The PDK used here is IHP SG13G2 with a modified .lib file: the timing, capacitance and power values were changed, while the .lef, .gds and wire RC files are unchanged. All results below are for the modified .lib, and differ from what the original PDK gives.

$ cat src/rtl/sevga_pkg.sv
// sevga_pkg: shared types and constants for the SE-VGA VRAM write path.
// Build option SEVGA_WR_HOLD_EN adds a HOLD cycle after the write strobe and
// narrows the start window so the last write cycle still ends before seq 7.
package sevga_pkg;

  localparam int SEVGA_ADDR_W = 15;
  localparam int SEVGA_DATA_W = 8;

  // Bit n set: a write may be started from a cycle whose vidSeq is n.
  localparam logic [7:0] WIN_HOLD   = 8'b1000_1111;  // {7,0,1,2,3}
  localparam logic [7:0] WIN_NOHOLD = 8'b1001_1111;  // {7,0,1,2,3,4}

`ifdef SEVGA_WR_HOLD_EN
  typedef enum logic [1:0] {WR_IDLE, WR_SETUP, WR_STROBE, WR_HOLD} wr_state_e;
  localparam logic [7:0] START_WIN = WIN_HOLD;
`else
  typedef enum logic [1:0] {WR_IDLE, WR_SETUP, WR_STROBE} wr_state_e;
  localparam logic [7:0] START_WIN = WIN_NOHOLD;
`endif

  typedef struct packed {
    logic [SEVGA_ADDR_W-1:0] addr;
    logic [SEVGA_DATA_W-1:0] data;
  } wr_entry_t;

  function automatic logic in_start_win(input logic [2:0] seq);
    return START_WIN[seq];
  endfunction

endpackage

$ cat src/rtl/vram_wr_fifo.sv
// vram_wr_fifo: synchronous FIFO for buffered CPU framebuffer writes.
// A push that arrives while full is dropped and flagged, even if a pop
// happens in the same cycle.
module vram_wr_fifo #(
  parameter int DEPTH = 8,
  parameter int W     = 23
) (
  input  logic         clk,
  input  logic         rst_n,
  input  logic         push,
  input  logic         pop,
  input  logic [W-1:0] din,
  output logic [W-1:0] dout,
  output logic         full,
  output logic         empty,
  output logic         dropped
);

  localparam int PTR_W = (DEPTH > 1) ? $clog2(DEPTH) : 1;
  localparam logic [PTR_W:0] FULL_CNT = DEPTH[PTR_W:0];

  logic [W-1:0]     mem_q [DEPTH];
  logic [PTR_W-1:0] wr_ptr_q, wr_ptr_d, rd_ptr_q, rd_ptr_d;
  logic [PTR_W:0]   cnt_q, cnt_d;
  logic             full_q, full_d;
  logic             push_ok, pop_ok;

  assign push_ok = push && !full_q;
  assign pop_ok  = pop && (cnt_q != '0);
  assign dout    = mem_q[rd_ptr_q];
  assign full    = full_q;
  assign empty   = (cnt_q == '0);
  assign dropped = push && full_q;

  // Pointer and occupancy update; pointers wrap modulo DEPTH.
  always_comb begin
    wr_ptr_d = wr_ptr_q;
    rd_ptr_d = rd_ptr_q;
    cnt_d    = cnt_q;
    if (push_ok) wr_ptr_d = wr_ptr_q + 1'b1;
    if (pop_ok)  rd_ptr_d = rd_ptr_q + 1'b1;
    case ({push_ok, pop_ok})
      2'b10:   cnt_d = cnt_q + 1'b1;
      2'b01:   cnt_d = cnt_q - 1'b1;
      default: cnt_d = cnt_q;
    endcase
    full_d = (cnt_d == FULL_CNT);
  end

  // Control state; reset discards all entries.
  always_ff @(posedge clk) begin
    if (!rst_n) begin
      wr_ptr_q <= '0;
      rd_ptr_q <= '0;
      cnt_q    <= '0;
      full_q   <= 1'b0;
    end else begin
      wr_ptr_q <= wr_ptr_d;
      rd_ptr_q <= rd_ptr_d;
      cnt_q    <= cnt_d;
      full_q   <= full_d;
    end
  end

  // Storage array; contents need no reset because the count gates reads.
  always_ff @(posedge clk) begin
    if (push_ok) mem_q[wr_ptr_q] <= din;
  end

endmodule

$ cat src/rtl/vram_arbiter.sv
// vram_arbiter: shares the SE-VGA VRAM port between video fetches and
// buffered CPU writes. Writes only start inside the idle slots of each
// 8-pixel fetch group so the seq-7 video read is never disturbed.
// Build option SEVGA_WR_HOLD_EN: 3-cycle writes (SETUP/STROBE/HOLD) instead
// of 2-cycle writes (SETUP/STROBE).
module vram_arbiter
  import sevga_pkg::*;
#(
  parameter int FIFO_DEPTH = 8,
  parameter int ADDR_W     = SEVGA_ADDR_W,
  parameter int DATA_W     = SEVGA_DATA_W
) (
  input  logic              pixClock,
  input  logic              nReset,
  input  logic [ADDR_W-1:0] vidAddr,
  input  logic              nVidOE,
  input  logic [2:0]        vidSeq,
  input  logic              cpuWrReq,
  input  logic [ADDR_W-1:0] cpuWrAddr,
  input  logic [DATA_W-1:0] cpuWrData,
  output logic [ADDR_W-1:0] vramAddr,
  output logic [DATA_W-1:0] vramDout,
  output logic              vramDoutEn,
  output logic              nvramOE,
  output logic              nvramWE,
  output logic              fifoFull,
  output logic              ovfErr,
  output logic              colErr
);

  wr_state_e           state_q, state_d;
  logic [ADDR_W-1:0]   wr_addr_q, wr_addr_d;
  logic [DATA_W-1:0]   wr_data_q, wr_data_d;
  logic                we_n_q, we_n_d;
  logic                dout_en_q, dout_en_d;
  logic                ovf_q, ovf_d;
  logic                col_q, col_d;

  logic [ADDR_W+DATA_W-1:0] fifo_dout;
  logic                fifo_full, fifo_empty, fifo_drop;
  logic                pop, start_ok;

  vram_wr_fifo #(.DEPTH(FIFO_DEPTH), .W(ADDR_W + DATA_W)) u_fifo (
    .clk     (pixClock),
    .rst_n   (nReset),
    .push    (cpuWrReq),
    .pop     (pop),
    .din     ({cpuWrAddr, cpuWrData}),
    .dout    (fifo_dout),
    .full    (fifo_full),
    .empty   (fifo_empty),
    .dropped (fifo_drop)
  );

  assign start_ok = !fifo_empty && in_start_win(vidSeq);

  // State register plus the registered pin/flag outputs.
  always_ff @(posedge pixClock) begin
    if (!nReset) begin
      state_q   <= WR_IDLE;
      wr_addr_q <= '0;
      wr_data_q <= '0;
      we_n_q    <= 1'b1;
      dout_en_q <= 1'b0;
      ovf_q     <= 1'b0;
      col_q     <= 1'b0;
    end else begin
      state_q   <= state_d;
      wr_addr_q <= wr_addr_d;
      wr_data_q <= wr_data_d;
      we_n_q    <= we_n_d;
      dout_en_q <= dout_en_d;
      ovf_q     <= ovf_d;
      col_q     <= col_d;
    end
  end

  // Next-state: a new write may chain directly from the last write cycle.
  always_comb begin
    state_d = state_q;
    unique case (state_q)
      WR_IDLE:   if (start_ok) state_d = WR_SETUP;
      WR_SETUP:  state_d = WR_STROBE;
`ifdef SEVGA_WR_HOLD_EN
      WR_STROBE: state_d = WR_HOLD;
      WR_HOLD:   state_d = start_ok ? WR_SETUP : WR_IDLE;
`else
      WR_STROBE: state_d = start_ok ? WR_SETUP : WR_IDLE;
`endif
      default:   state_d = WR_IDLE;
    endcase
    if (!nReset) state_d = WR_IDLE;
    // Entering SETUP always means a fresh FIFO head was accepted.
    pop = (state_d == WR_SETUP);
  end

  // Outputs: registered ones follow the next state so they line up with it.
  always_comb begin
    wr_addr_d = wr_addr_q;
    wr_data_d = wr_data_q;
    if (pop) {wr_addr_d, wr_data_d} = fifo_dout;
    we_n_d    = (state_d != WR_STROBE);
    dout_en_d = (state_d != WR_IDLE);
    ovf_d     = ovf_q | fifo_drop;
    col_d     = col_q | (!nVidOE && (state_q != WR_IDLE));
    vramAddr  = (state_q == WR_IDLE) ? vidAddr : wr_addr_q;
    nvramOE   = (state_q == WR_IDLE) ? nVidOE  : 1'b1;
  end

  assign vramDout   = wr_data_q;
  assign vramDoutEn = dout_en_q;
  assign nvramWE    = we_n_q;
  assign fifoFull   = fifo_full;
  assign ovfErr     = ovf_q;
  assign colErr     = col_q;

endmodule
$ cat config.mk
export PLATFORM = ihp-sg13g2
export DESIGN_NAME = vram_arbiter
export DESIGN_NICKNAME = d
export VERILOG_FILES = /design/src/rtl/sevga_pkg.sv /design/src/rtl/vram_wr_fifo.sv /design/src/rtl/vram_arbiter.sv
export SDC_FILE = /design/constraint.sdc
export NUM_CORES = 1
export LEC_CHECK = 0
export ABC_AREA = 0
export BUFFER_PORTS_ARGS = -buffer_cell sg13g2_buf_2
export CAP_MARGIN = 25
export CORE_MARGIN = 20
export CORE_UTILIZATION = 60
export DETAILED_ROUTE_END_ITERATION = 8
export LIB_FILES = /design/modified/sg13g2_stdcell_typ_1p20V_25C.lib
export MAX_ROUTING_LAYER = Metal4
export PLACE_DENSITY = 0.81
export SYNTH_ARGS = -nofsm -noshare
export SYNTH_HDL_FRONTEND = slang
export SYNTH_HIERARCHICAL = 1
export SYNTH_SLANG_ARGS = --single-unit
export TNS_END_PERCENT = 100
$ cat constraint.sdc
create_clock -name pixClock -period 2.7 [get_ports pixClock]
set_clock_uncertainty 0.2 [all_clocks]
set_input_delay 0.54 -clock pixClock [delete_from_list [all_inputs] [get_ports pixClock]]
set_output_delay 0.54 -clock pixClock [all_outputs]
set_load 0.005 [all_outputs]
$ cat ihp-sg13g2_excerpts/config.mk
# Some lines of ihp-sg13g2/config.mk
# The design's config.mk overrides what is set with ?=.
export DONT_USE_CELLS += \
sg13g2_lgcp_1 \
sg13g2_sighold \
sg13g2_slgcp_1 \
sg13g2_dfrbp_2
export IO_PLACER_V ?= Metal2
export IO_PLACER_H ?= Metal3
export CORE_MARGIN ?= 17.5
export PLACE_DENSITY ?= 0.65
export MIN_ROUTING_LAYER    ?= Metal2
export MAX_ROUTING_LAYER    ?= Metal5
$ cat ihp-sg13g2_excerpts/tech.lef
# Some lines of ihp-sg13g2/lef/sg13g2_tech.lef
LAYER Metal2
  TYPE ROUTING ;
  DIRECTION VERTICAL ;
  PITCH 0.48 ;
  WIDTH 0.20 ;
END Metal2
LAYER Metal3
  TYPE ROUTING ;
  DIRECTION HORIZONTAL ;
  PITCH 0.42 ;
  WIDTH 0.20 ;
END Metal3
LAYER Metal4
  TYPE ROUTING ;
  DIRECTION VERTICAL ;
  PITCH 0.48 ;
  WIDTH 0.20 ;
END Metal4
LAYER Metal5
  TYPE ROUTING ;
  DIRECTION HORIZONTAL ;
  PITCH 0.42 ;
  WIDTH 0.20 ;
END Metal5
# Some lines of ihp-sg13g2/lef/sg13g2_stdcell.lef
SITE CoreSite
  CLASS CORE ;
  SIZE 0.48 BY 3.78 ;
END CoreSite
$ cat ihp-sg13g2_excerpts/setRC.tcl
# Some lines of ihp-sg13g2/setRC.tcl
# kohm/um and pF/um, for estimates until the routed wires are extracted.
set_layer_rc -layer Metal2 -resistance 2.53519E-03 -capacitance 1.69121E-04
set_layer_rc -layer Metal3 -resistance 1.54329E-03 -capacitance 1.82832E-04
set_layer_rc -layer Metal4 -resistance 6.31424E-04 -capacitance 1.66454E-04
set_layer_rc -layer Metal5 -resistance 6.84051E-04 -capacitance 8.57431E-05
set_wire_rc -signal -resistance 2.07259E-03 -capacitance 1.73072E-04
set_wire_rc -clock -resistance 2.48603E-03 -capacitance 1.44812E-04
$ cat ihp-sg13g2_excerpts/modified/cells.lib
/* Modified .lib (not the original IHP SG13G2 values) */
/* An excerpt, not the whole library; the values are the modified ones that the flow read. Cells:
   for some kinds of gate, the type with the most total area after synthesis (run 1). Some cells of
   the worst setup path after layout (run 1) are included. Delay tables are given for some arcs of
   that path, cut to the rows and columns near its slews and loads. Of an arc's conditions, only
   those that set its delay on the path are kept. The other tables are samples, cut to their first
   index points. Other cells, attributes and tables are omitted. */
/* /design/modified/sg13g2_stdcell_typ_1p20V_25C.lib (modified) */
library (sg13g2_stdcell_typ_1p20V_25C) {
  delay_model : table_lookup;
  capacitive_load_unit (1,pf);
  leakage_power_unit : "1pW";
  time_unit : "1ns";
  voltage_unit : "1V";
  nom_voltage : 1.2;
  power_lut_template (POWER_7x7ds1) {
    variable_1 : input_transition_time;
    variable_2 : total_output_net_capacitance;
  }
  lu_table_template (TIMING_DELAY_7x7ds1) {
    variable_1 : input_net_transition;
    variable_2 : total_output_net_capacitance;
  }
  power_lut_template (passive_POWER_7x1ds1) {
    variable_1 : input_transition_time;
  }
  cell (sg13g2_a21o_1) {
    area : 12.7008;
    pin (X) {
      direction : "output";
      function : "((A1*A2)+B1)";
      timing () {
        related_pin : "A1";
        timing_sense : positive_unate;
        timing_type : combinational;
        when : "!B1";
        cell_fall (TIMING_DELAY_7x7ds1) {
          index_1 ("0.0186, 0.0966");
          index_2 ("0.001, 0.0234");
          values ( \
            "0.0699438, 0.118309", \
            "0.0926546, 0.141535" \
          );
        }
      }
    }
    pin (A1) {
      direction : "input";
      capacitance : 0.002473;
    }
    pin (A2) {
      direction : "input";
      capacitance : 0.00255468;
    }
    pin (B1) {
      direction : "input";
      capacitance : 0.00239478;
    }
  }
  cell (sg13g2_a221oi_1) {
    area : 14.5152;
    cell_leakage_power : 273.091;
    pin (Y) {
      direction : "output";
      function : "!((A1*A2)+(B1*B2)+C1)";
    }
    pin (A1) {
      direction : "input";
      capacitance : 0.00269956;
    }
    pin (A2) {
      direction : "input";
      capacitance : 0.00273225;
    }
    pin (B1) {
      direction : "input";
      capacitance : 0.00266132;
    }
    pin (B2) {
      direction : "input";
      capacitance : 0.00274874;
    }
    pin (C1) {
      direction : "input";
      capacitance : 0.00259887;
    }
  }
  cell (sg13g2_and2_1) {
    area : 9.072;
    cell_leakage_power : 163.756;
    pin (X) {
      direction : "output";
      function : "(A*B)";
    }
    pin (A) {
      direction : "input";
      capacitance : 0.00226288;
    }
    pin (B) {
      direction : "input";
      capacitance : 0.00225715;
    }
  }
  cell (sg13g2_and4_1) {
    area : 14.5152;
    pin (X) {
      direction : "output";
      function : "(A*B*C*D)";
      timing () {
        related_pin : "C";
        timing_sense : positive_unate;
        timing_type : combinational;
        cell_fall (TIMING_DELAY_7x7ds1) {
          index_1 ("0.0186, 0.0966");
          index_2 ("0.001, 0.0234");
          values ( \
            "0.0832052, 0.150023", \
            "0.127362, 0.195057" \
          );
        }
      }
    }
    pin (A) {
      direction : "input";
      capacitance : 0.0021091;
    }
    pin (B) {
      direction : "input";
      capacitance : 0.00222125;
    }
    pin (C) {
      direction : "input";
      capacitance : 0.00221716;
    }
    pin (D) {
      direction : "input";
      capacitance : 0.00222424;
    }
  }
  cell (sg13g2_buf_2) {
    area : 9.072;
    pin (X) {
      direction : "output";
      function : "A";
      timing () {
        related_pin : "A";
        timing_sense : positive_unate;
        timing_type : combinational;
        cell_rise (TIMING_DELAY_7x7ds1) {
          index_1 ("0.0186, 0.0966");
          index_2 ("0.001, 0.0468");
          values ( \
            "0.0470974, 0.10601", \
            "0.0785471, 0.138367" \
          );
        }
      }
    }
    pin (A) {
      direction : "input";
      capacitance : 0.00209541;
    }
  }
  cell (sg13g2_buf_8) {
    area : 23.5872;
    cell_leakage_power : 1627.82;
    pin (X) {
      direction : "output";
      function : "A";
    }
    pin (A) {
      direction : "input";
      capacitance : 0.00685262;
    }
  }
  cell (sg13g2_dfrbpq_1) {
    area : 48.9888;
    cell_leakage_power : 786.195;
    pin (Q) {
      direction : "output";
      function : "IQ";
      timing () {
        related_pin : "CLK";
        timing_sense : non_unate;
        timing_type : rising_edge;
        cell_rise (TIMING_DELAY_7x7ds1) {
          index_1 ("0.0186, 0.0966");
          index_2 ("0.001, 0.0234, 0.039");
          values ( \
            "0.129739, 0.183891, 0.219844", \
            "0.160923, 0.215553, 0.251601" \
          );
        }
      }
    }
    pin (CLK) {
      direction : "input";
      capacitance : 0.00221574;
      internal_power () {
        rise_power (passive_POWER_7x1ds1) {
          index_1 ("0.0186, 0.0966");
          values ( \
            "0.0129248, 0.0124728" \
          );
        }
      }
    }
    pin (D) {
      direction : "input";
      capacitance : 0.0011357;
    }
    pin (RESET_B) {
      direction : "input";
      capacitance : 0.00406933;
    }
    ff (IQ,IQN) {
      clear : "RESET_B'";
      clocked_on : "CLK";
      next_state : "D";
    }
  }
  cell (sg13g2_inv_1) {
    area : 5.4432;
    cell_leakage_power : 116.556;
    pin (Y) {
      direction : "output";
      function : "!(A)";
      timing () {
        related_pin : "A";
        timing_sense : negative_unate;
        timing_type : combinational;
        cell_fall (TIMING_DELAY_7x7ds1) {
          index_1 ("0.0966, 0.174, 0.3294");
          index_2 ("0.001, 0.0234, 0.039");
          values ( \
            "0.0428589, 0.127278, 0.167921", \
            "0.0544393, 0.164047, 0.211866", \
            "0.0690855, 0.219067, 0.280755" \
          );
        }
      }
    }
    pin (A) {
      direction : "input";
      capacitance : 0.00249468;
    }
  }
  cell (sg13g2_mux2_1) {
    area : 18.144;
    cell_leakage_power : 298.07;
    pin (X) {
      direction : "output";
      function : "(!S*A0)+(S*A1)";
      timing () {
        related_pin : "A0";
        timing_sense : positive_unate;
        timing_type : combinational;
        cell_rise (TIMING_DELAY_7x7ds1) {
          index_1 ("0.0186, 0.0966");
          index_2 ("0.001, 0.0234, 0.039");
          values ( \
            "0.0730967, 0.138437, 0.179507", \
            "0.105955, 0.171603, 0.212762" \
          );
        }
      }
      internal_power () {
        related_pin : "S";
        rise_power (POWER_7x7ds1) {
          index_1 ("0.0186, 0.0966");
          index_2 ("0.001, 0.0234");
          values ( \
            "0.0107106, 0.0111597", \
            "0.0106028, 0.0110291" \
          );
        }
      }
    }
    pin (A0) {
      direction : "input";
      capacitance : 0.00191858;
    }
    pin (A1) {
      direction : "input";
      capacitance : 0.00199038;
    }
    pin (S) {
      direction : "input";
      capacitance : 0.00348471;
    }
  }
  cell (sg13g2_nand4_1) {
    area : 10.8864;
    cell_leakage_power : 150.178;
    pin (Y) {
      direction : "output";
      function : "!(A*B*C*D)";
      timing () {
        related_pin : "A";
        timing_sense : negative_unate;
        timing_type : combinational;
        cell_rise (TIMING_DELAY_7x7ds1) {
          index_1 ("0.0186, 0.0966, 0.174");
          index_2 ("0.001, 0.0234");
          values ( \
            "0.0226212, 0.0753245", \
            "0.043596, 0.111218", \
            "0.0540094, 0.139842" \
          );
        }
      }
      internal_power () {
        related_pin : "D";
        rise_power (POWER_7x7ds1) {
          index_1 ("0.0186, 0.0966");
          index_2 ("0.001, 0.0234");
          values ( \
            "0.00508966, 0.00500791", \
            "0.00464873, 0.00482649" \
          );
        }
      }
    }
    pin (A) {
      direction : "input";
      capacitance : 0.0019523;
    }
    pin (B) {
      direction : "input";
      capacitance : 0.00204703;
    }
    pin (C) {
      direction : "input";
      capacitance : 0.00205977;
    }
    pin (D) {
      direction : "input";
      capacitance : 0.00203955;
    }
  }
  cell (sg13g2_nor2_1) {
    area : 7.2576;
    cell_leakage_power : 100.337;
    pin (Y) {
      direction : "output";
      function : "!(A+B)";
      timing () {
        related_pin : "A";
        timing_sense : negative_unate;
        timing_type : combinational;
        cell_rise (TIMING_DELAY_7x7ds1) {
          index_1 ("0.0186, 0.0966, 0.174");
          index_2 ("0.039, 0.0648, 0.108");
          values ( \
            "0.183887, 0.287615, 0.461356", \
            "0.205885, 0.310033, 0.483993", \
            "0.225698, 0.329914, 0.504037" \
          );
        }
      }
    }
    pin (A) {
      direction : "input";
      capacitance : 0.00231092;
    }
    pin (B) {
      direction : "input";
      capacitance : 0.00221849;
    }
  }
  cell (sg13g2_o21ai_1) {
    area : 9.072;
    cell_leakage_power : 153.234;
    pin (Y) {
      direction : "output";
      function : "!((A1+A2)*B1)";
      timing () {
        related_pin : "A1";
        timing_sense : negative_unate;
        timing_type : combinational;
        cell_rise (TIMING_DELAY_7x7ds1) {
          index_1 ("0.0186, 0.0966");
          index_2 ("0.001, 0.0234, 0.039");
          values ( \
            "0.0815466, 0.272825, 0.4038", \
            "0.116325, 0.312359, 0.44368" \
          );
        }
      }
    }
    pin (A1) {
      direction : "input";
      capacitance : 0.00252866;
    }
    pin (A2) {
      direction : "input";
      capacitance : 0.00250545;
    }
    pin (B1) {
      direction : "input";
      capacitance : 0.00240722;
    }
  }
  cell (sg13g2_or4_1) {
    area : 14.5152;
    cell_leakage_power : 243.254;
    pin (X) {
      direction : "output";
      function : "(A+B+C+D)";
      timing () {
        related_pin : "A";
        timing_sense : positive_unate;
        timing_type : combinational;
        cell_rise (TIMING_DELAY_7x7ds1) {
          index_1 ("0.0186, 0.0966");
          index_2 ("0.001, 0.0234");
          values ( \
            "0.0493115, 0.100149", \
            "0.0807599, 0.131486" \
          );
        }
      }
    }
    pin (A) {
      direction : "input";
      capacitance : 0.00243258;
    }
    pin (B) {
      direction : "input";
      capacitance : 0.00234732;
    }
    pin (C) {
      direction : "input";
      capacitance : 0.00231653;
    }
    pin (D) {
      direction : "input";
      capacitance : 0.00223935;
    }
  }
  cell (sg13g2_tiehi) {
    area : 7.2576;
    cell_leakage_power : 132.971;
    pin (L_HI) {
      direction : "output";
      function : "1";
    }
  }
  cell (sg13g2_xnor2_1) {
    area : 14.5152;
    cell_leakage_power : 436.278;
    pin (Y) {
      direction : "output";
      function : "!(A^B)";
      timing () {
        related_pin : "A";
        timing_sense : non_unate;
        timing_type : combinational;
        cell_rise (TIMING_DELAY_7x7ds1) {
          index_1 ("0.0186, 0.0966, 0.174");
          index_2 ("0.0234, 0.039");
          values ( \
            "0.234883, 0.348197", \
            "0.275415, 0.389188", \
            "0.310422, 0.425178" \
          );
        }
      }
    }
    pin (A) {
      direction : "input";
      capacitance : 0.00511583;
    }
    pin (B) {
      direction : "input";
      capacitance : 0.00463036;
    }
  }
}
# results with the modified .lib
**After elaboration in Yosys (flattened, before gate mapping)**

Memory sizes are Yosys's and may differ from the RTL's. A register that Yosys moved wholly into a read port is not among the register bits.
Cells that the tools add are included.

- Reduce and logical (&&, ||, !) cells: 14
- Bitwise gates (word level): 2
- Equality and inequality tests: 7
- $lt $le $gt $ge: 1
- Add/sub/neg operators: 4
- Multiplexer cells: 10

Operators by type and width:

| cell | count |
|---|---|
| 15-bit two-way mux | 1 |
| 4-bit case mux with 2 select lines | 1 |
| 3-bit by 1-bit adder with 3-bit output (second input constant) | 2 |
| 2-bit by 1-bit == test with 1-bit output (second input constant) | 3 |
| 2-bit case mux with 3 select lines | 1 |
| 1-bit logical AND | 5 |
| 1-bit two-way mux | 5 |
| 4-bit by 1-bit adder with 4-bit output (second input constant) | 1 |
| 2-bit == test (second input constant) | 2 |
| 4-bit == test (second input constant) | 1 |
| 1-bit logical NOT | 4 |
| 4-bit logical NOT | 1 |
| 3-bit by 4-bit < comparator with 1-bit output (second input constant) | 1 |
| 2-bit two-way mux | 2 |
| 2-bit nonzero test | 2 |
| 4-bit nonzero test | 1 |
| 4-bit by 1-bit subtractor with 4-bit output (second input constant) | 1 |
| 2-bit logical NOT | 1 |
| 2-bit != test (second input constant) | 1 |
| 1-bit OR | 2 |

- Register bits after elaboration: 17
- Memories: 2
- Logic and storage cells: 49
- Memory bits (read-only): 8
- Bits in writable memories: 184

Memories:

| memory | depth | bits a word | read ports | clocked after memory_dff | wr ports | line | RTL |
|---|---|---|---|---|---|---|---|
| u_fifo.mem_q | 8 | 23 | 1 | 1 | 1 | vram_wr_fifo.sv:22 | `logic [W-1:0] mem_q [DEPTH];` |
| (no name shown) | 8 | 1 | 1 | 0 | 0 | sevga_pkg.sv:27 | `return START_WIN[seq];` |

**Logic depth before layout (Yosys ltp)**

Gate-level depths: netlist (run 1).

- Depth after elaboration: 11
- Mapped depth: 14
- Mapped depth without buffers: 9

**Cells and area by module**

The synthesis (run 1) kept the hierarchy.

Modules (own cells, without submodules):

| module | seq. area each (sq um) | area each (sq um) | times used | cells an instance |
|---|---|---|---|---|
| vram_wr_fifo | 9699.8 | 16763.2 | 1 | 583 |
| vram_arbiter | 1420.7 | 3494.5 | 1 | 232 |

**Least setup slack after synthesis (run 1)**

No wires, ideal clock.

- Kind: input -> register
- Start point: input port nReset
- End point: register u_fifo.full_q, in the netlist u_fifo/full
- Slack: 1.157 ns
- Path buffers: 4
- Cell stages on the path: 11
- Data arrival time: 1.236 ns
- Required time: 2.393 ns
- Library setup time: 0.107 ns
- Cell sequence: buf_8 > nor2b_1 > buf_2 > nand2_1 > nor2_1 > buf_2 > inv_1 > and4_1 > buf_2 > a21o_1 > nor4_1

- Longest elaborated chain between the ends: 6
- Elaborated cells between the ends (all ways): 7
- Those cells by class: eq/ne (4); mux (2); reduce/logical (1)

Ends and longest elaborated chain:

| element | line | RTL |
|---|---|---|
| start: declaration | vram_arbiter.sv:14 | `input logic nReset,` |
| 2-bit two-way mux (*) | vram_arbiter.sv:92 | `if (!nReset) state_d = WR_IDLE;` |
| 2-bit by 1-bit == test with 1-bit output (*) | vram_arbiter.sv:94 | `pop = (state_d == WR_SETUP);` |
| named net pop | vram_arbiter.sv:41 | `logic pop, start_ok;` |
| 1-bit logical AND (*) | vram_wr_fifo.sv:29 | `assign pop_ok = pop && (cnt_q != '0);` |
| 2-bit by 1-bit == test with 1-bit output or 2-bit == test (tied branches) | vram_wr_fifo.sv:42 | `case ({push_ok, pop_ok})` |
| 4-bit case mux with 2 select lines (*) | vram_wr_fifo.sv:42 |  |
| 4-bit == test (*) | vram_wr_fifo.sv:47 | `full_d = (cnt_d == FULL_CNT);` |
| end signal: assignment | vram_wr_fifo.sv:61 | `full_q <= full_d;` |
| end: declaration | vram_wr_fifo.sv:25 | `logic full_q, full_d;` |

Mark *: on every way through the listed nets, which the timed path passes. The rest lies on a longest branch.
A chain may end at the register's enable or synchronous reset.

**Worst setup path after layout (run 1)**

- Start point: input port vidSeq[0]
- End point: register u_fifo.full_q, in the netlist u_fifo/full

- Longest elaborated chain between the ends: 11
- Elaborated cells between the ends (all ways): 13
- Those cells by class: eq/ne (4); mux (6); reduce/logical (2); memory (1)

Ends and longest elaborated chain:

| element | line | RTL |
|---|---|---|
| start: declaration | vram_arbiter.sv:17 | `input logic [2:0] vidSeq,` |
| memory read 8 x 1 bit (*) | n/a |  |
| 1-bit two-way mux (implied by the code) (*) | sevga_pkg.sv:27 |  |
| 1-bit logical AND (*) | vram_arbiter.sv:55 | `assign start_ok = !fifo_empty && in_start_win(vidSeq);` |
| 1-bit two-way mux or 2-bit two-way mux (tied branches) | vram_arbiter.sv:88, vram_arbiter.sv:82 |  |
| 2-bit case mux with 3 select lines (*) | vram_arbiter.sv:81 | `unique case (state_q)` |
| 2-bit two-way mux (*) | vram_arbiter.sv:92 |  |
| 2-bit by 1-bit == test with 1-bit output (*) | vram_arbiter.sv:94 |  |
| named net pop | vram_arbiter.sv:41 |  |
| 1-bit logical AND (*) | vram_wr_fifo.sv:29 |  |
| 2-bit by 1-bit == test with 1-bit output or 2-bit == test (tied branches) | vram_wr_fifo.sv:42 |  |
| 4-bit case mux with 2 select lines (*) | vram_wr_fifo.sv:42 |  |
| 4-bit == test (*) | vram_wr_fifo.sv:47 |  |

Mark *: on every way through the listed nets, which the timed path passes. The rest lies on a longest branch. The select of a mux whose other input is x is not followed.

**Cells and area after synthesis (run 1), for the excerpt's cell types**

Cells by type:

| library cell | count | area of all instances (sq um) |
|---|---|---|
| dfrbpq_1 | 227 | 11120.5 |
| mux2_1 | 223 | 4046.1 |
| nand4_1 | 70 | 762.0 |
| buf_8 | 19 | 448.2 |
| and2_1 | 27 | 244.9 |
| o21ai_1 | 26 | 235.9 |
| buf_2 | 17 | 154.2 |
| nor2_1 | 17 | 123.4 |
| xnor2_1 | 7 | 101.6 |
| inv_1 | 8 | 43.5 |
| a221oi_1 | 2 | 29.0 |
| and4_1 | 2 | 29.0 |
| or4_1 | 2 | 29.0 |
| tiehi | 2 | 14.5 |
| a21o_1 | 1 | 12.7 |
| other types (21) | 165 | 2863.1 |
| total | 815 | 20257.7 |

**Slew, load and delay along the final worst setup path (run 1)**

Extracted parasitics: loads include the wires, and delays are computed at the effective capacitance, not at the whole load.

- Kind: input -> register
- Input arrival: 0.5400 ns

Arcs:

| library cell | arc | edge in and out | wire delay to the input (ns) | input transition (ns) | output load (pF) | arc delay (ns) | arrival at the output (ns) |
|---|---|---|---|---|---|---|---|
| buf_2 | A to X | rise to rise | 0.0000 | 0.0001 | 0.0132 | 0.0552 | 0.5953 |
| xnor2_1 | A to Y | rise to rise | 0.0001 | 0.0309 | 0.0308 | 0.2943 | 0.8897 |
| nor2_1 | B to Y | rise to fall | 0.0010 | 0.3448 | 0.0100 | 0.0881 | 0.9788 |
| nor2_1 | A to Y | fall to rise | 0.0000 | 0.0654 | 0.0398 | 0.1994 | 1.1782 |
| inv_1 | A to Y | rise to fall | 0.0019 | 0.2357 | 0.0037 | 0.0755 | 1.2556 |
| and4_1 | C to X | fall to fall | 0.0000 | 0.0554 | 0.0168 | 0.1513 | 1.4070 |
| a21o_1 | A1 to X | fall to fall | 0.0002 | 0.0731 | 0.0074 | 0.0997 | 1.5069 |
| nor4_1 | B to Y | fall to rise | 0.0001 | 0.0298 | 0.0017 | 0.0862 | 1.5931 |

- Data arrival time: 1.5931 ns
- Required time: 2.6129 ns
- Slack: 1.0198 ns

# results with the modified .lib
==> impl_metrics.tcl, run 1 <==
set metrics [dict create \
    design_power_total_mw 11.8 \
    drive_gt1_frac 0.111 \
    fp-row-count 47 \
    worstSkewPairLatency_ps 220 \
    dpl.hpwl_um 25000 \
    place_ws_ps 784 \
    ant_nets 0 \
    setup-tns-final_ps 0 \
    ys_types 36 \
    clk_pin_slew_ps 20 \
    max_cap_viol_count 0 \
    worst_slew_pin_slew_ps 446 \
    grt_use_total 0.124 \
    maxSlewViolCount 0 \
    cp-startpoint "vidSeq[0]" \
    die_w_um 224 \
    place_congestion 0.690 \
    tritoncts "built" \
    cts_made_buffers 38 \
    htree_num_levels 3 \
    hold_buffers 0 \
    port_buffers 73 \
    final_cell_mix "dfrbpq_1, tiehi, mux2_1, buf_1, buf_2" \
    grt_antenna_before_repair 0 \
    numPlacedInstances 1098 \
    hold_viol 0 \
    coreArea_um2 32600 \
    hold_class "reg2reg" \
    area_growth_pct 17.1 \
    syn_area_um2 20300 \
    io_pins 74 \
    crit_fanout 8 \
    cp.required_ps 2610 \
    initial_core_util 0.622 \
    placed_area_um2 22000 \
    postCtsSetupBuffers 0 \
    vias 6922 \
    min_from "u_fifo/mem_q[0][6]" \
    n_antenna_cell 0 \
    syn_inst 815 \
    grt_start_max_net_pins 9 \
    drt_iter0_drc 249 \
    p_leak_nw 1500 \
    final_cells 1140 \
    worstReg2RegStart "u_fifo/cnt_q[2]" \
    ys_ff_latch 227 \
    grt_pass1_wl_um 53000 \
    first_pass_iters 4 \
    gr-total-overflow 0 \
    via_per_inst 6.07 \
    wl_per_cell_um 29.5 \
    clk_path_buf_depth 3 \
    power_per_cell_area_nw_per_um2 497 \
    die_h_um 224 \
    yosysSeqAreaShare 0.549 \
    cts-resized-gates 0 \
    max_slew_margin 0.822 \
    finalCritPeriodShare 0.622 \
    status "finished, final reports clean" \
    fanout_violations 0 \
    fin_area_um2 23700 \
    syn_avg_cell_area_um2 24.9 \
    fillers 1282 \
    worstSetupEndpointType "flip-flop" \
    clock_sinks 227 \
    synth_warnings 4 \
    crit_type "in2reg" \
    grt_pass1_vias 7556 \
    wirelength_um 33600 \
    drc 0 \
    setup_slack_ps 1020 \
    fp.dieArea_um2 50100 \
    worst_ir_drop_vdd_uv 6570 \
    hold_slack_ps 62.9 \
    start_kind "input pin" \
    fin_crit_ps 1680 \
    root_buffer "buf_8" \
    rsz0062_at_grt "false" \
    nets 1183 \
    setup_violations 0 \
    final_util 0.728 \
    max_freq_mhz 595 \
    tapCellCount 0 \
    worstPathArrival_ps 1590 \
]
-- area by class of cell --
cell class / instances / area (um^2) / area share
Sequential cell: 227 / 11100 / 0.469
Inverter: 10 / 58.1 / 0.00245
Multi-Input combinational cell: 481 / 7970 / 0.336
Clock buffer: 41 / 1660 / 0.0702
Clock inverter: 1 / 10.9 / 0.000459
Tie cell: 227 / 1650 / 0.0695
Timing Repair Buffer: 153 / 1240 / 0.0524
-- cell families (layout without fill, tap and decap cells) --
| kind of cell | count (synthesis) | count (layout) | synth area share |
|---|---|---|---|
| muxes | 269 | 269 | 0.286 |
| and+or+nand+nor | 170 | 170 | 0.0846 |
| other | 2 | 227 | 0.000717 |
| buffers and inverters | 105 | 205 | 0.0570 |
| DFF | 227 | 227 | 0.549 |
| xor gates and xnor gates | 11 | 11 | 0.00788 |
| AOI/OAI and AO/OA | 31 | 31 | 0.0147 |
-- routing by layer --
layer / up-vias / track usage / wire length (um)
Metal1: 3658 / - / -
Metal2: 3133 / 0.216 / 17200
Metal3: 131 / 0.148 / 15700
Metal4: 0 / 0 / 647
Metal5: - / - / 0
-- path summary, 6_finish.rpt --
kind	slack, ps	end	depth (start not counted)
worst max-delay path	1020	u_fifo/full	8
worst max register to register	1090	u_fifo/full	9
worst min register to register	60	u_fifo/mem_q[0][6]	1
worst min-delay path	60	u_fifo/mem_q[0][6]	1
-- worst max-delay path: stages --
cell and delay (ps):
buf_2 60, xnor2_1 290, nor2_1 90, nor2_1 200, inv_1 80, and4_1 150, a21o_1 100, nor4_1 90
-- power breakdown --
part	internal, mW	total, mW	switching [mW]
Clock	2.95	3.81	0.851
Combinational	0.880	1.29	0.413
Sequential	6.46	6.69	0.227
Total	10.3	11.8	1.49
-- synthesized netlist by cell type, drive strengths merged --
| master | n | area share |
|---|---|---|
| dfrbpq | 227 | 0.55 |
| mux2 | 223 | 0.20 |
| buf | 95 | 0.054 |
| nand4 | 70 | 0.038 |
| mux4 | 46 | 0.087 |
| and2 | 27 | 0.012 |
| o21ai | 26 | 0.012 |
| nand3 | 25 | 0.011 |
| nor2 | 21 | 0.0082 |
| inv | 10 | 0.0029 |
| xnor2 | 7 | 0.0050 |
| nand2 | 6 | 0.0023 |
| nor3 | 5 | 0.0030 |
| nand2b | 4 | 0.0018 |
| xor2 | 4 | 0.0029 |
| nor4 | 3 | 0.0027 |
| a221oi | 2 | 0.0014 |
| and4 | 2 | 0.0014 |
| nor2b | 2 | 0.0011 |
| or4 | 2 | 0.0014 |
| tiehi | 2 | 0.00072 |
| a21o | 1 | 0.00063 |
| a21oi | 1 | 0.00045 |
| a22oi | 1 | 0.00054 |
| nand3b | 1 | 0.00063 |
| or2 | 1 | 0.00045 |
| or3 | 1 | 0.00063 |
-- flip-flops by register name, summed over array words and instances (netlist names), named ones only --
register,count
nvramWE,1
ovfErr,1
u_fifo/full,1
u_fifo/cnt_q,4
colErr,1
vramDoutEn,1
u_fifo/mem_q,184
u_fifo/rd_ptr_q,3
u_fifo/wr_ptr_q,3
state_q,2
wr_addr_q,15
vramDout,8
Power figures use the tool's default switching activity.
==> inputs of run 2 (changes only) <==
==> constraint.sdc (replaced) <==
create_clock -name pixClock -period 1.6 [get_ports pixClock]
set_clock_uncertainty 0.2 [all_clocks]
set_input_delay 0.32 -clock pixClock [delete_from_list [all_inputs] [get_ports pixClock]]
set_output_delay 0.32 -clock pixClock [all_outputs]
set_load 0.005 [all_outputs]
# results with the modified .lib
==> impl_metrics.tcl, run 2 (synthesized netlist as in run 1, its figures left out) <==
set metrics [dict create \
    max_slew_margin 0.826 \
    fin_crit_ps 1420 \
    grt_pass1_vias 7547 \
    start_kind "flip-flop" \
    status "finished, final reports clean" \
    largest-register "u_fifo/mem_q" \
    final_cell_mix "dfrbpq_1, tiehi, mux2_1, buf_2, buf_1" \
    grt_start_max_net_pins 9 \
    drt_iter0_drc 308 \
    crit_fanout 8 \
    tapCellCount 0 \
    coreArea_um2 32600 \
    grt_use_total 0.124 \
    io_pins 74 \
    cp-endpoint "wr_addr_q[0]" \
    wl_metal4_um 604 \
    p_int_mw 17.4 \
    initial_core_util 0.622 \
    port_buffers 73 \
    rr_worst_depth 10 \
    clk_path_buf_depth 3 \
    multi_input_comb_area_um2 7970 \
    setup_violations 0 \
    hold_buffers 0 \
    worstSetupEndpointType "flip-flop" \
    largest_register_ffs 184 \
    p_comb_frac 0.111 \
    clk_pin_slew_ps 20 \
    nets 1209 \
    crit_top_cell "buf_1" \
    maxSlewViolCount 0 \
    topRoutingLayerUsed "Metal4" \
    worst_ir_drop_vdd_uv 9180 \
    register_area_um2 11100 \
    vias 6939 \
    crit_buf_inv 6 \
    path_depth 10 \
    wl_per_cell_um 28.8 \
    area_growth_pct 18.2 \
    timing.rr.end "wr_addr_q[0]" \
    tritoncts "built" \
    wl_metal2_um 17300 \
    seqPwrFrac 0.567 \
    holdPathStages 1 \
    p_leak_nw 1450 \
    rsz0062_at_grt "false" \
    fillers 1308 \
    drc 0 \
    via_per_inst 5.95 \
    wl_metal3_um 15700 \
    first_pass_iters 4 \
    fanout_violations 0 \
    p_switching_mw 2.46 \
    worstReg2RegStart "u_fifo/cnt_q[1]" \
    hold_class "reg2reg" \
    cts_made_buffers 38 \
    root_buffer "buf_8" \
    ant_nets 0 \
    design_power_total_mw 19.9 \
    power_per_cell_area_nw_per_um2 830 \
    n_antenna_cell 0 \
    setup-tns-final_ps 0 \
    cp.required_ps 1520 \
    cp_top_family "buffers and inverters" \
    slowest_stage "dfrbpq_1" \
    worst_slew_pin_slew_ps 436 \
    grt_antenna_before_repair 0 \
    hold_viol 0 \
    max_cap_viol_count 0 \
    reg2reg_slack_ps 180 \
    path_cells "or4_1, inv_1, nor2b_1, buf_1, buf_1, buf_1, buf_1, buf_1, nand4_1, nand4_1" \
    die_h_um 224 \
    place_congestion 0.690 \
    fp.dieArea_um2 50100 \
    finalCritPeriodShare 0.887 \
    cp-startpoint "u_fifo/cnt_q[1]" \
    swShare 0.124 \
    worstSkewPairLatency_ps 220 \
    worstPathArrival_ps 1340 \
    crit_type "reg2reg" \
    die_w_um 224 \
    gr-total-overflow 0 \
    fp-row-count 47 \
    p_clk_frac 0.323 \
    cpPeakStageDelay_ps 190 \
    place_ws_ps 23.2 \
    wirelength_um 33600 \
    clock_sinks 227 \
    htree_num_levels 3 \
    dpl.hpwl_um 25100 \
    drive_gt1_frac 0.127 \
    setup_slack_ps 181 \
    grt_pass1_wl_um 52700 \
    max_freq_mhz 705 \
]
-- run 2: cell types whose count changed in the layout (fill, tap and decap cells not counted) --
cell,before,now
buf_1,80,85
buf_2,73,94
-- run 2: metrics by stage --
stage	utilization	cells	hold WS (ps)	area, um^2
after floorplan	-	1040	49.8	21900
after global placement	0.683	1123	58.5	22300
after detailed placement	0.683	1123	59.8	22300
after CTS	0.735	1165	64.3	23900
after global routing	0.735	1166	68.1	23900
final	0.735	1166	62.8	23900
-- run 2: area by class of cell --
| class | instances | area share |
|---|---|---|
| clock buffers | 41 | 0.0695 |
| clock inverters | 1 | 0.000455 |
| inverters | 10 | 0.00243 |
| multi-input cells | 481 | 0.333 |
| flip-flops and latches | 227 | 0.465 |
| tie cells | 227 | 0.0688 |
| repair buffers | 179 | 0.0614 |
-- run 2: worst register-to-register path, stage delays in order, from the launching register on --
cell	delay [ps]
dfrbpq_1	190
or4_1	110
inv_1	50
nor2b_1	80
buf_1	110
buf_1	100
buf_1	90
buf_1	110
buf_1	120
nand4_1	120
nand4_1	50
-- run 2: power by group through the flow --
stage,logic [mW],clock network (mW),registers [mW]
floorplan,1.75,0,11.1
global placement,2.12,0,11.3
detailed placement,2.17,0,11.3
CTS,2.19,6.44,11.3
global route,2.39,6.65,11.4
finish,2.20,6.41,11.3
-- run 2: worst min path at each step --
| stage | from | endpoint | slack, ps |
|---|---|---|---|
| final | u_fifo/mem_q[7][13] | u_fifo/mem_q[7][13] | 60 |
| after global routing | u_fifo/mem_q[0][10] | u_fifo/mem_q[0][10] | 70 |
| after CTS | u_fifo/mem_q[0][12] | u_fifo/mem_q[0][12] | 60 |
| after detailed placement | u_fifo/mem_q[1][7] | u_fifo/mem_q[1][7] | 60 |
| after global placement | u_fifo/mem_q[2][0] | u_fifo/mem_q[2][0] | 60 |
| after floorplan | state_q[1] | nvramWE | 50 |
-- run 2: layer usage --
| metal | vias up | global-route usage |
|---|---|---|
| Metal5 | - | - |
| Metal4 | 0 | 0 |
| Metal3 | 103 | 0.148 |
| Metal2 | 3133 | 0.217 |
| Metal1 | 3703 | - |
-- run 2: timing repair --
action | CTS | global route
endpoints found under the setup margin | 0 | 5
resized for setup | 0 | 0
setup buffers | 0 | 1
endpoints found under the hold margin | 0 | 0
